$ cat src/rtl/ap_txn_pkg.sv
// Shared types and default widths for the ap_ctrl transaction tracker.
// Tracker states, the latency record layout and the parameter defaults used by the tracker and its queue.
package ap_txn_pkg;

    localparam int unsigned TXN_W_DEF          = 16;
    localparam int unsigned LAT_W_DEF          = 32;
    localparam int unsigned FIFO_DEPTH_DEF     = 4;
    localparam int unsigned TIMEOUT_CYCLES_DEF = 1000000;

    typedef enum logic [2:0] {
        IDLE     = 3'd0,
        ARMED    = 3'd1,
        BUSY     = 3'd2,
        DRAIN    = 3'd3,
        FINISHED = 3'd4,
        TIMEOUT  = 3'd5
    } txn_state_e;

    typedef struct packed {
        logic [TXN_W_DEF-1:0] index;
        logic [LAT_W_DEF-1:0] latency;
    } txn_rec_t;

endpackage

$ cat src/rtl/txn_rec_fifo.sv
// First-word-fall-through queue of latency records with full/empty flags and a flush.
// A push while full is accepted only when a pop frees a slot in the same cycle.
module txn_rec_fifo
    import ap_txn_pkg::*;
#(
    parameter int unsigned DEPTH = FIFO_DEPTH_DEF
) (
    input  logic                     i_clock,
    input  logic                     i_reset,
    input  logic                     i_flush,
    input  logic                     i_push,
    input  logic                     i_pop,
    input  txn_rec_t                 i_data,
    output txn_rec_t                 o_data,
    output logic                     o_full,
    output logic                     o_empty,
    output logic [$clog2(DEPTH):0]   o_count
);

    localparam int unsigned AW = $clog2(DEPTH);

    txn_rec_t         r_mem [DEPTH];
    logic [AW:0]      r_wr_ptr;
    logic [AW:0]      r_rd_ptr;
    logic             w_wr_en;
    logic             w_rd_en;

    assign o_count = r_wr_ptr - r_rd_ptr;
    assign o_empty = (o_count == (AW+1)'(0));
    assign o_full  = (o_count == (AW+1)'(DEPTH));
    assign w_rd_en = i_pop && !o_empty;
    assign w_wr_en = i_push && (!o_full || w_rd_en);
    assign o_data  = r_mem[r_rd_ptr[AW-1:0]];

    // Pointer update; flush empties the queue and wins over push/pop.
    always_ff @(posedge i_clock or posedge i_reset) begin
        if (i_reset) begin
            r_wr_ptr <= '0;
            r_rd_ptr <= '0;
        end else if (i_flush) begin
            r_wr_ptr <= '0;
            r_rd_ptr <= '0;
        end else begin
            if (w_wr_en) r_wr_ptr <= r_wr_ptr + (AW+1)'(1);
            if (w_rd_en) r_rd_ptr <= r_rd_ptr + (AW+1)'(1);
        end
    end

    // Record storage.
    always_ff @(posedge i_clock) begin
        if (w_wr_en && !i_flush) r_mem[r_wr_ptr[AW-1:0]] <= i_data;
    end

endmodule

$ cat src/rtl/ap_txn_tracker.sv
// Watches one block's ap_ctrl handshake, queues per-transaction latency records and raises finish.
// Optional watchdog enabled by defining TXN_TIMEOUT_EN.
module ap_txn_tracker
    import ap_txn_pkg::*;
#(
    parameter int unsigned TXN_W          = TXN_W_DEF,
    parameter int unsigned LAT_W          = LAT_W_DEF,
    parameter int unsigned FIFO_DEPTH     = FIFO_DEPTH_DEF,
    parameter int unsigned TIMEOUT_CYCLES = TIMEOUT_CYCLES_DEF
) (
    input  logic             clock,
    input  logic             reset,
    input  logic             arm,
    input  logic [TXN_W-1:0] expected_txn,
    input  logic             ap_start,
    input  logic             ap_ready,
    input  logic             ap_done,
    input  logic             ap_continue,
    output logic             rec_valid,
    input  logic             rec_ready,
    output logic [TXN_W-1:0] rec_index,
    output logic [LAT_W-1:0] rec_latency,
    output logic [TXN_W-1:0] txn_count,
    output logic             finish,
    output logic             overflow,
    output logic             timeout
);

    localparam int unsigned CNT_W = $clog2(FIFO_DEPTH) + 1;

    function automatic logic [LAT_W-1:0] sat_inc(input logic [LAT_W-1:0] v);
        return (&v) ? v : v + LAT_W'(1);
    endfunction

    txn_state_e        r_state;
    txn_state_e        w_state_nx;
    logic [TXN_W-1:0]  r_txn_count;
    logic [TXN_W-1:0]  r_target;
    logic [LAT_W-1:0]  r_lat;
    logic              r_overflow;
    logic              r_finish;
    logic              w_cmp;
    logic              w_push;
    logic              w_start_meas;
    logic [LAT_W-1:0]  w_push_lat;
    logic [TXN_W-1:0]  w_cnt_inc;
    logic              w_last;
    logic              w_pop;
    logic              w_drop;
    logic              w_wd_expire;
    logic              w_full;
    logic              w_empty;
    logic [CNT_W-1:0]  w_fifo_count;
    txn_rec_t          w_push_rec;
    txn_rec_t          w_rd_rec;
    logic              w_unused_ready;

    assign w_unused_ready = ap_ready;
    assign w_cmp          = ap_done && ap_continue;
    assign w_cnt_inc      = r_txn_count + TXN_W'(1);
    assign w_last         = (w_cnt_inc == r_target);
    assign w_pop          = !w_empty && rec_ready;
    assign w_drop         = w_push && w_full && !w_pop;

    // Next-state and push decode.
    always_comb begin
        w_state_nx   = r_state;
        w_push       = 1'b0;
        w_start_meas = 1'b0;
        w_push_lat   = '0;
        case (r_state)
            ARMED: begin
                if (ap_start && w_cmp) begin
                    w_start_meas = 1'b1;
                    w_push       = 1'b1;
                    w_push_lat   = LAT_W'(1);
                    w_state_nx   = w_last ? DRAIN : ARMED;
                end else if (ap_start) begin
                    w_start_meas = 1'b1;
                    w_state_nx   = BUSY;
                end else begin
                    w_state_nx   = ARMED;
                end
            end
            BUSY: begin
                if (w_cmp) begin
                    w_push     = 1'b1;
                    w_push_lat = sat_inc(r_lat);
                    if (w_last) begin
                        w_state_nx = DRAIN;
                    end else if (ap_start) begin
                        w_start_meas = 1'b1;
                        w_state_nx   = BUSY;
                    end else begin
                        w_state_nx = ARMED;
                    end
                end else begin
                    w_state_nx = BUSY;
                end
            end
            DRAIN: begin
                // Leave as soon as the queue will be empty on the next edge.
                if (w_empty || (w_fifo_count == CNT_W'(1) && w_pop)) w_state_nx = FINISHED;
                else w_state_nx = DRAIN;
            end
            IDLE, FINISHED, TIMEOUT: w_state_nx = r_state;
            default: w_state_nx = IDLE;
        endcase
        if (w_wd_expire) begin
            w_state_nx = TIMEOUT;
        end else begin
            w_state_nx = w_state_nx;
        end
        if (arm) begin
            w_push       = 1'b0;
            w_start_meas = 1'b0;
            w_state_nx   = (expected_txn == TXN_W'(0)) ? DRAIN : ARMED;
        end else begin
            w_push       = w_push;
        end
    end

    // FSM state, counters and sticky status.
    always_ff @(posedge clock or posedge reset) begin
        if (reset) begin
            r_state     <= IDLE;
            r_txn_count <= '0;
            r_target    <= '0;
            r_lat       <= '0;
            r_overflow  <= 1'b0;
            r_finish    <= 1'b0;
        end else begin
            r_state  <= w_state_nx;
            r_finish <= (w_state_nx == FINISHED) || (w_state_nx == TIMEOUT);
            if (arm) begin
                r_target    <= expected_txn;
                r_txn_count <= '0;
                r_lat       <= '0;
                r_overflow  <= 1'b0;
            end else begin
                if (w_push) r_txn_count <= w_cnt_inc;
                if (w_start_meas) r_lat <= LAT_W'(1);
                else if (r_state == BUSY) r_lat <= sat_inc(r_lat);
                if (w_drop) r_overflow <= 1'b1;
            end
        end
    end

`ifdef TXN_TIMEOUT_EN
    localparam int unsigned WD_W = $clog2(TIMEOUT_CYCLES + 1);

    logic [WD_W-1:0] r_wdog;
    logic            r_timeout;
    logic            w_wd_run;

    assign w_wd_run    = (r_state == ARMED) || (r_state == BUSY) || (r_state == DRAIN);
    assign w_wd_expire = w_wd_run && !w_push && !w_pop && (r_wdog == WD_W'(TIMEOUT_CYCLES));
    assign timeout     = r_timeout;

    // Watchdog: counts idle cycles in the watched states; any progress restarts it.
    always_ff @(posedge clock or posedge reset) begin
        if (reset) begin
            r_wdog    <= '0;
            r_timeout <= 1'b0;
        end else if (arm) begin
            r_wdog    <= '0;
            r_timeout <= 1'b0;
        end else begin
            if (w_push || w_pop) r_wdog <= '0;
            else if (w_wd_run && !w_wd_expire) r_wdog <= r_wdog + WD_W'(1);
            if (w_wd_expire) r_timeout <= 1'b1;
        end
    end
`else
    localparam int unsigned UNUSED_TIMEOUT_CYCLES = TIMEOUT_CYCLES;

    assign w_wd_expire = 1'b0;
    assign timeout     = 1'b0;
`endif

    always_comb begin
        w_push_rec.index   = TXN_W_DEF'(r_txn_count);
        w_push_rec.latency = LAT_W_DEF'(w_push_lat);
    end

    txn_rec_fifo #(
        .DEPTH (FIFO_DEPTH)
    ) u_fifo (
        .i_clock (clock),
        .i_reset (reset),
        .i_flush (arm),
        .i_push  (w_push),
        .i_pop   (rec_ready),
        .i_data  (w_push_rec),
        .o_data  (w_rd_rec),
        .o_full  (w_full),
        .o_empty (w_empty),
        .o_count (w_fifo_count)
    );

    // The queue head is only meaningful while valid; hold the record fields at zero otherwise.
    assign rec_valid   = !w_empty;
    assign rec_index   = w_empty ? '0 : TXN_W'(w_rd_rec.index);
    assign rec_latency = w_empty ? '0 : LAT_W'(w_rd_rec.latency);
    assign txn_count   = r_txn_count;
    assign overflow    = r_overflow;
    assign finish      = r_finish;

endmodule
$ cat config.mk
export PLATFORM = asap7
export DESIGN_NAME = ap_txn_tracker
export DESIGN_NICKNAME = d
export VERILOG_FILES = /design/src/rtl/ap_txn_pkg.sv /design/src/rtl/txn_rec_fifo.sv /design/src/rtl/ap_txn_tracker.sv
export SDC_FILE = /design/constraint.sdc
export NUM_CORES = 1
export LEC_CHECK = 0
export BUFFER_PORTS_ARGS = -buffer_cell BUFx2_ASAP7_75t_R
export CAP_MARGIN = 10
export CELL_PAD_IN_SITES_DETAIL_PLACEMENT = 1
export CELL_PAD_IN_SITES_GLOBAL_PLACEMENT = 1
export CORE_MARGIN = 1
export CORE_UTILIZATION = 53
export CORNER = TC
export CTS_BUF_LIST = BUFx16f_ASAP7_75t_R
export DETAILED_ROUTE_END_ITERATION = 8
export GPL_TIMING_DRIVEN = 0
export PLACE_DENSITY = 0.88
export SLEW_MARGIN = 20
export SYNTH_ARGS = -nofsm -noshare
export SYNTH_HDL_FRONTEND = slang
export SYNTH_SLANG_ARGS = --single-unit
$ cat constraint.sdc
# times in ps, capacitances in fF
create_clock -name clock -period 840 [get_ports clock]
set_input_delay 84 -clock clock [delete_from_list [all_inputs] [get_ports clock]]
set_output_delay 84 -clock clock [all_outputs]
set_load 0.5 [all_outputs]
Yosys cells after proc, flatten, opt, wreduce, memory -nomap -nowiden
Memories as Yosys holds them, arrays and structs flattened.
Cells that the tools add are included.
{ "word_totals": {"ff_bits": 75, "inputBits": 24, "latch_bits": 0, "memories": 1, "ram_bits": 192, "romBits": 0, "word_cells": 87} }
{ "mem_list": {"columns": ["memory", "depth", "width", "rd", "rd_ports_with_merged_regs", "wr", "line", "source"], "rows": [
  ["u_fifo.r_mem", 4, 48, 1, 0, 1, "txn_rec_fifo.sv:22", "txn_rec_t r_mem [DEPTH];"]
]} }
{ "op_classes": {"muxes": 38, "multipliers": 0, "div_mod_pow": 0, "n_bitwise": 0, "order_cmp": 0, "n_eq_ne": 10, "n_shift": 0, "reduce_logical": 25, "add_sub_neg": 5} }
{ "ops": {"columns": ["operator", "count"], "rows": [
  ["$mux W32", 6],
  ["$pmux W32 S2", 1],
  ["$mux W16", 3],
  ["$add A32 B1 Y32 const B", 1],
  ["$reduce_and A32 Y1", 1],
  ["$mux W3", 7],
  ["$add A16 B1 Y16 const B", 1],
  ["$eq A16 B16 Y1", 1],
  ["$logic_not A16 Y1", 1],
  ["$eq A3 B3 Y1 const B", 5],
  ["$mux W1", 13],
  ["$pmux W3 S4", 1],
  ["$mux W2", 5],
  ["$logic_and A1 B1 Y1", 8],
  ["$reduce_bool A2 Y1", 4],
  ["$add A3 B1 Y3 const B", 2],
  ["$eq A3 B1 Y1 const B", 2],
  ["$eq A3 B2 Y1 const B", 2],
  ["$logic_not A3 Y1", 2],
  ["$logic_not A1 Y1", 4],
  ["$pmux W1 S2", 2],
  ["$logic_or A1 B1 Y1", 3],
  ["$reduce_bool A3 Y1", 1],
  ["$reduce_or A3 Y1", 1],
  ["$sub A3 B3 Y3", 1]
]} }

Logic depth before layout (Yosys ltp)
Gate-level depths: netlist (run 1).
{ "depth": {"word_depth": 11, "depth_mapped": 13} }

Cells and area by module
Synthesis (run 1) repeated with hierarchy kept, for this count alone.
{ "hier_totals": {"cells_unflattened": 1568, "area_unflattened_um2": 211.979} }
{ "by_module_without_submodules": {"columns": ["module", "cells_per_inst", "area_each_um2", "instances"], "rows": [
  ["txn_rec_fifo", 997, 135.375, 1],
  ["ap_txn_tracker", 571, 76.603, 1]
]} }

Worst setup path before layout (run 1)
OpenSTA, ideal clock, no wires.
{ "synth_timing": {"path_type": "register to register", "startpoint": "register u_fifo.r_wr_ptr[1]", "endpoint": "memory u_fifo.r_mem[3][27] (netlist bit)", "arrival_ps": 464.8, "n_path_buf": 4, "setup_slack_ps": 354.9, "stages_incl_launch_ff": 14, "setup_time_ps": 20.3, "cell_sequence": "DFFASRHQNx1 INVx1 BUFx2 BUFx2 FAx1 XNOR2x2 XNOR2x2 AND4x1 OR4x1 BUFx2 NOR2x1 BUFx2 NAND2x1 OAI22x1"} }
{ "synth_via": {"elab_chain_cells": 9} }
{ "synth_lines": {"columns": ["element", "line", "source"], "rows": [
  ["start: declaration", "txn_rec_fifo.sv:23", "logic [AW:0] r_wr_ptr;"],
  ["start signal: assignment", "txn_rec_fifo.sv:44", "if (w_wr_en) r_wr_ptr <= r_wr_ptr + (AW+1)'(1);"],
  ["$sub A3 B3 Y3", "txn_rec_fifo.sv:28", "assign o_count = r_wr_ptr - r_rd_ptr;"],
  ["$logic_not A3 Y1", "txn_rec_fifo.sv:29", "assign o_empty = (o_count == (AW+1)'(0));"],
  ["$logic_not A1 Y1", "txn_rec_fifo.sv:31", "assign w_rd_en = i_pop && !o_empty;"],
  ["$logic_and A1 B1 Y1", "txn_rec_fifo.sv:31", null],
  ["$logic_or A1 B1 Y1", "txn_rec_fifo.sv:32", "assign w_wr_en = i_push && (!o_full || w_rd_en);"],
  ["$logic_and A1 B1 Y1", "txn_rec_fifo.sv:32", null],
  ["$logic_and A1 B1 Y1", "txn_rec_fifo.sv:51", "if (w_wr_en && !i_flush) r_mem[r_wr_ptr[AW-1:0]] <= i_data;"],
  ["$mux W1", "txn_rec_fifo.sv:51", null],
  ["$mux W1 (not written as such)", "txn_rec_fifo.sv:51", null],
  ["end: declaration", "txn_rec_fifo.sv:22", null]
]} }
Parallel ways exist; a longest one is shown, timed or not.

Worst setup path in the final report (run 1)
{ "layout_timing": {"startpoint": "register u_fifo.r_rd_ptr[0]", "endpoint": "output rec_latency[25]"} }
{ "layout_via": {"elab_chain_cells": 3} }
{ "layout_lines": {"columns": ["element", "line", "source"], "rows": [
  ["start: declaration", "txn_rec_fifo.sv:24", "logic [AW:0] r_rd_ptr;"],
  ["start signal: assignment", "txn_rec_fifo.sv:45", "if (w_rd_en) r_rd_ptr <= r_rd_ptr + (AW+1)'(1);"],
  ["$sub A3 B3 Y3", "txn_rec_fifo.sv:28", null],
  ["$logic_not A3 Y1", "txn_rec_fifo.sv:29", null],
  ["$mux W32 (*)", "ap_txn_tracker.sv:204", "assign rec_latency = w_empty ? '0 : LAT_W'(w_rd_rec.latency);"],
  ["end: declaration", "ap_txn_tracker.sv:22", "output logic [LAT_W-1:0] rec_latency,"]
]} }
Mark *: on every way between the ends. The rest lies on a longest branch, timed or not.

==> metrics.md, run 1 <==
| Metric | Value |
|---|---|
| DR WL M3 | `~2400 µm` |
| Post-Synthesis Cells | `approximately 1500` |
| FF-to-FF End | `u_fifo.r_mem[3][28]` |
| Post-DP HPWL | `3560 µm` |
| Synth area leader | `DFFHQNx1` |
| Row count | `72` |
| Total Power | `approximately 1.2 mW` |
| Share of layout cells above drive strength 1 | `0.390` |
| I/O pins | `92` |
| Hold buffers post-CTS | `0` |
| Yosys top cell area share | `0.275` |
| Syn-to-layout area delta | `10.4%` |
| DR iter-0 viols | `roughly 340` |
| Hold Path Class | `in2async` |
| CTS Buffer Depth | `3` |
| Core region area | `380 µm²` |
| Port bufs | `89` |
| # setup viols final | `0` |
| CTS tree | `done` |
| Final wirelength | `approximately 4900 µm` |
| Top cells by count, synth | `DFFHQNx1, NAND2x1, AO21x1, INVx1, OA21x2` |
| Worst slack, placed | `roughly 270 ps` |
| CTS H-tree depth | `1` |
| Flop-to-flop setup slack | `between 200 and 300 ps` |
| M4 wire length | `around 500 µm` |
| NumNets Final | `1753` |
| Period utilisation layout | `0.773` |
| Netlist cell types | `40` |
| Hold Vio Cnt, Final | `0` |
| Final Max Slew Viols | `0` |
| Largest net degree at the start of global routing | `39` |
| Synthesized cell area | `204 µm²` |
| Post-DR vias/cell | `about 7.8` |
| F_max | `1540 MHz` |
| Post CTS Setup Buffer Count | `0` |
| Initial Utilization | `0.536` |
| Die area | `around 470 µm²` |
| Antenna Nets Post-Route | `0` |
| Leak pwr | `213 nW` |
| Routability cong. | `0.592` |
| GR Util M3 | `0.260` |
| CTS Buf Count | `16` |
| Arrival @ worst endpoint | `565 ps` |
| PD cells | `5400 nW/µm²` |
| Placed Instance Area | `218 µm²` |
| # Max-Cap Violations | `0` |
| Ant diodes | `0` |
| Worst-path fanout max | `10` |
| Clock transition at the registers of the reported paths | `19 ps` |
| Synth area leaders | `DFFHQNx1, DFFASRHQNx1, NAND2x1, OA21x2, OA211x2` |
| M4 usage in global routing | `0.0205` |
| Synthesis warning total | `1` |
| Ys async rst share | `0.278` |
| First-pass GRT wire length | `7480 µm` |
| Status | `complete, no violations` |
| Worst Tran Pin Value | `roughly 87 ps` |
| Post-CTS Resized | `0` |
| R2r worst-path depth | `13` |
| Grt peak-use layer | `M2` |
| Final Skew | `slightly below 8 ps` |
| Final instance area | `225 µm²` |
| M2 usage | `0.312` |
| CP Capture Type | `output pin` |
| CP Launch Type | `flip-flop` |
| Most common cell in the netlist | `DFFHQNx1` |
| Routed via count | `14700` |
| Clk root buf | `BUFx16f` |
| Final setup margin | `191 ps` |
| CTS Sinks | `266` |
| All-Layer GR Usage | `0.126` |
| WL per Instance | `2.59 µm` |
| Post-route DRC violation count | `0` |
| Top_reg_cell synth | `DFFHQNx1` |
| VDD IR-drop max | `1.85 mV` |
| Vias in the first global route | `13700` |
| Syn Area/Cell | `0.132 µm²` |
| Die Width | `21.6 µm` |
| Rel. slew slack | `0.727` |
| Routed length on M2 | `about 1900 µm` |
| Die Y | `between 20 and 25 µm` |
| Drt first pass iters | `4` |
| Crit Path Class | `reg2out` |
| #FFs+latches synth | `266` |
| R2R Path Start | `u_fifo.r_rd_ptr[0]` |
| Total negative slack | `0 ps` |
| GRT overflow | `0` |
| Clock Latency Late Sink | `71 ps` |
| Hold WS | `11.3 ps` |
| Worst Path Required | `approximately 760 ps` |
| Sequential share of the synthesized area | `0.413` |
| RSZ-0062 raised after global routing | `false` |
| Min cycle time layout | `649 ps` |
==> layer usage <==
metal / vias up / part of all wire
M1: 5438 / -
M2: 8317 / 0.38
M3: 824 / 0.49
M4: 95 / 0.10
M5: 0 / 0.022
M6: 0 / 0
M7: - / 0
==> layout by cell type, fill, tap and decap left out, types with 2 or more instances in the layout <==
cell type    synthesis  final
DFFHQNx1           192    192
OAI21x1             39     39
AOI22x1              2      2
XOR2x2              23     23
AOI211x1             3      3
NAND2x1            167    167
AO21x1             142    142
NOR2x1              73     73
BUFx3                2      2
AND3x1              35     35
BUFx16f              0     21
AND2x2              88     88
INVx2                0      4
OA211x2            107    107
AND3x4              16     16
AND5x1               2      2
NOR3x1               4      4
OR4x1               22     22
OR3x1               56     56
TIEHIx1              1     74
BUFx2              124    213
XNOR2x2             32     32
INVx3                0      2
BUFx6f               3      3
AND4x1               6      6
OA21x2             135    135
OR5x1                5      5
OAI22x1             16     16
AOI21x1              2      2
OR2x2               25     25
INVx1              138    141
DFFASRHQNx1         74     74
NAND3x1              2      2
==> how the worst max path moves through the flow <==
stage	start	end	cells after the start
after global placement	u_fifo.r_rd_ptr[0]	rec_latency[29]	12
after global routing	u_fifo.r_rd_ptr[0]	rec_latency[28]	12
after floorplan	u_fifo.r_wr_ptr[1]	u_fifo.r_mem[3][27]	13
after CTS	u_fifo.r_rd_ptr[0]	rec_latency[26]	12
after detailed placement	u_fifo.r_rd_ptr[0]	rec_latency[29]	12
final	u_fifo.r_rd_ptr[0]	rec_latency[25]	12
==> flip-flops by register name (all words and copies together), names as in the netlist <==
signal,count
u_fifo.r_mem,192
r_lat,32
r_target,16
txn_count,16
u_fifo.r_rd_ptr,3
u_fifo.r_wr_ptr,3
r_state,2
finish,1
overflow,1
==> critical path: stages (launching register included) <==
cell and delay [ps]:
DFFASRHQNx1 87, INVx1 49, BUFx2 47, NAND2x1 17
FAx1 29, XNOR2x2 45, XNOR2x2 31, OR2x2 19
BUFx2 28, BUFx2 40, BUFx2 45, OA21x2 31
BUFx2 19
==> power by group <==
group          internal, mW  total [mW]  leakage, nW  switching [mW]
sequential            0.435       0.484         53.5          0.0491
combinational         0.255       0.435          149           0.180
clock                 0.158       0.294         10.1           0.136
==> through the flow <==
stage                util  std cells
floorplan               -       1619
global placement    0.573       1852
detailed placement  0.574       1854
CTS                 0.592       1882
global route        0.592       1882
finish              0.592       1882
==> final cells by class <==
| type | count | area (µm²) |
|---|---|---|
| tap | 144 | 4.20 |
| timing repair buffer | 91 | 7.13 |
| inverter | 138 | 6.07 |
| clock inverter | 9 | 0.481 |
| fill | 2747 | 155 |
| sequential | 266 | 84.0 |
| multi-input combinational | 1010 | 104 |
| tie | 75 | 3.28 |
| buffer | 130 | 9.77 |
| clock buffer | 19 | 6.09 |
==> cell families after synthesis <==
family          share of synthesized area
simple gates                        0.231
fa+ha+maj                         0.00100
other cells                      0.000429
flops                               0.413
xor+xnor                           0.0442
compound gates                      0.233
buf+inv                            0.0776
Note: power is estimated with default switching activity, not from simulation.
==> inputs of run 2 (changes only) <==
- CORE_UTILIZATION: 53 -> 49
- PLACE_DENSITY: 0.88 -> 0.83
- clock period: 840 -> 665 ps (I/O delays scaled with it)
==> run 2 against run 1 <==
Setup slack lost 160 ps; clock skew shrank 1.2 ps; cell count up 0.27%; flip-flop and latch count unchanged; critical path type unchanged; hold slack better by 2.7 ps; core utilization fell by 4.6 points; combinational power is 26% higher; global-route usage fell by 1.0 points; sequential share of layout area hardly changed; die area up 7.4%.
==> metrics.md, run 2 (synthesized netlist as in run 1, its figures left out) <==
| Metric | Value |
|---|---|
| Final Instance Count excl. Fillers | `roughly 1900` |
| Hold Vio Cnt, Final | `0` |
| CTS tree | `done` |
| Vias in the first global route | `13400` |
| R2r worst-path depth | `13` |
| Comb pwr share | `0.361` |
| Post CTS Setup Buffer Count | `0` |
| Initial Utilization | `0.494` |
| Antenna Nets Post-Route | `0` |
| CTS Buffer Depth | `3` |
| Total negative slack | `0 ps` |
| CP Launch Type | `flip-flop` |
| Period utilisation layout | `0.946` |
| Worst Path Required | `roughly 600 ps` |
| Pint | `1.06 mW` |
| Routed length on M2 | `1970 µm` |
| Routability cong. | `0.578` |
| Largest net degree at the start of global routing | `36` |
| Routed via count | `between 10000 and 15000` |
| CTS H-tree depth | `1` |
| Final instance area | `roughly 220 µm²` |
| DR WL M3 | `between 2000 and 2500 µm` |
| Rel. slew slack | `0.739` |
| PD cells | `between 6000 and 7000 nW/µm²` |
| Final wirelength | `~5000 µm` |
| Final Max Slew Viols | `0` |
| Syn-to-layout area delta | `10.4%` |
| FF-to-FF End | `u_fifo.r_mem[3][27]` |
| Cell Chain, Critical Path | `INVx1 > BUFx2 > NAND2x1 > FAx1 > XNOR2x2 > XNOR2x2 > OR2x2 > BUFx2 > BUFx2 > BUFx2 > OA21x2 > BUFx2` |
| Sw Share | `0.302` |
| Die Width | `22.4 µm` |
| Clk root buf | `BUFx16f` |
| Ant diodes | `0` |
| Post-DR vias/cell | `7.73` |
| Worst Tran Pin Value | `83.6 ps` |
| Flop-to-flop setup slack | `97 ps` |
| Share of layout cells above drive strength 1 | `0.390` |
| # Max-Cap Violations | `0` |
| Final Skew | `about 6.6 ps` |
| Post-DP HPWL | `around 3600 µm` |
| Arrival @ worst endpoint | `between 500 and 600 ps` |
| Clock Latency Late Sink | `70 ps` |
| Crit Path Class | `reg2out` |
| Max reg flops | `about 190` |
| Commonest non-fill, non-tap cells in the layout | `BUFx2, DFFHQNx1, NAND2x1, AO21x1, INVx1` |
| M4 wire length | `459 µm` |
| Worst-path fanout max | `10` |
| NumNets Final | `1754` |
| Status | `complete, no violations` |
| # setup viols final | `0` |
| CP Capture Type | `output pin` |
| Cell mode on critical path | `BUFx2` |
| CTS Sinks | `266` |
| Slowest-stage cell, CP | `DFFASRHQNx1` |
| First-pass GRT wire length | `7450 µm` |
| Clock group share of total power | `0.237` |
| Core region area | `412 µm²` |
| Die Y | `22.4 µm` |
| I/O pins | `92` |
| Row count | `75` |
| Placed instance count | `1860` |
| # fillers | `2878` |
| Hold Path Class | `in2async` |
| Die area | `501 µm²` |
| F_max | `1590 MHz` |
| RSZ-0062 raised after global routing | `false` |
| Leak pwr | `~210 nW` |
| Placed Instance Area | `around 220 µm²` |
| Bufs and invs on worst path | `6` |
| Post-route DRC violation count | `0` |
| Top cell family by delay on the critical path | `buffers and inverters` |
| Leading cell type in the layout, fill and taps excluded | `BUFx2` |
| DR iter-0 viols | `between 200 and 250` |
| Switching power | `0.460 mW` |
| CP max stage delay | `between 80 and 90 ps` |
| Hold buffers post-CTS | `1` |
| VDD IR-drop max | `2.66 mV` |
| Post-CTS Resized | `0` |
| Register share of total power | `0.401` |
| R2R Path Start | `u_fifo.r_rd_ptr[0]` |
| All-Layer GR Usage | `0.116` |
| WL per Instance | `2.59 µm` |
| Port bufs | `89` |
| CTS Buf Count | `16` |
| Drt first pass iters | `4` |
| Clock transition at the registers of the reported paths | `17 ps` |
| GRT overflow | `0` |
| Min cycle time layout | `629 ps` |
[run 2: worst max-delay path by stage]
stage	from	endpoint	slack, ps	cells after the start
finish	u_fifo.r_rd_ptr[0]	rec_latency[26]	36	12
global route	u_fifo.r_rd_ptr[0]	rec_latency[25]	16	12
CTS	u_fifo.r_rd_ptr[0]	rec_latency[28]	35	12
detailed placement	u_fifo.r_rd_ptr[0]	u_fifo.r_mem[3][28]	104	13
global placement	u_fifo.r_rd_ptr[0]	u_fifo.r_mem[3][28]	104	13
floorplan	u_fifo.r_wr_ptr[1]	u_fifo.r_mem[3][27]	180	13
[run 2: tightest hold or removal path: stages]
cell and delay, ps:
BUFx2 15, BUFx2 19, INVx3 14
[run 2: through the flow]
stage                     utilization  worst slack (ps)  total power [mW]  hold WS [ps]
after floorplan                     -               180              1.04          50.9
after detailed placement        0.530               104              1.18          52.8
final                           0.545              36.0              1.52          14.0
after global placement          0.528               104              1.17          52.2
after CTS                       0.545              35.3              1.53          10.5
after global routing            0.545              15.7              1.57          9.79
[run 2: power by group through the flow]
stage                     Clock, mW  Combinational (mW)  Sequential [mW]
after floorplan                   0               0.425            0.618
after global placement            0               0.546            0.623
after detailed placement          0               0.551            0.625
after CTS                     0.363               0.554            0.612
after global routing          0.376               0.579            0.615
final                         0.361               0.550            0.611
[run 2: area by class of cell]
cell class | instances | area [µm²] | area share
plain buffers | 130 | 9.77 | 0.0434
clock buffers | 18 | 5.77 | 0.0257
clock inverters | 8 | 0.525 | 0.00233
inverters | 138 | 6.07 | 0.0270
multi-input cells | 1010 | 104 | 0.462
flip-flops and latches | 266 | 84.0 | 0.374
well taps | 150 | 4.37 | 0.0195
tie cells | 75 | 3.28 | 0.0146
repair buffers | 92 | 7.20 | 0.0320
[run 2: metal layers]
metal  track usage  part of all wire  vias up
M4          0.0160             0.094       92
M7               0                 0        -
M2           0.293              0.40     8257
M3           0.238              0.49      803
M5          0.0146             0.016        0
M1               -                 -     5438
M6               0                 0        0
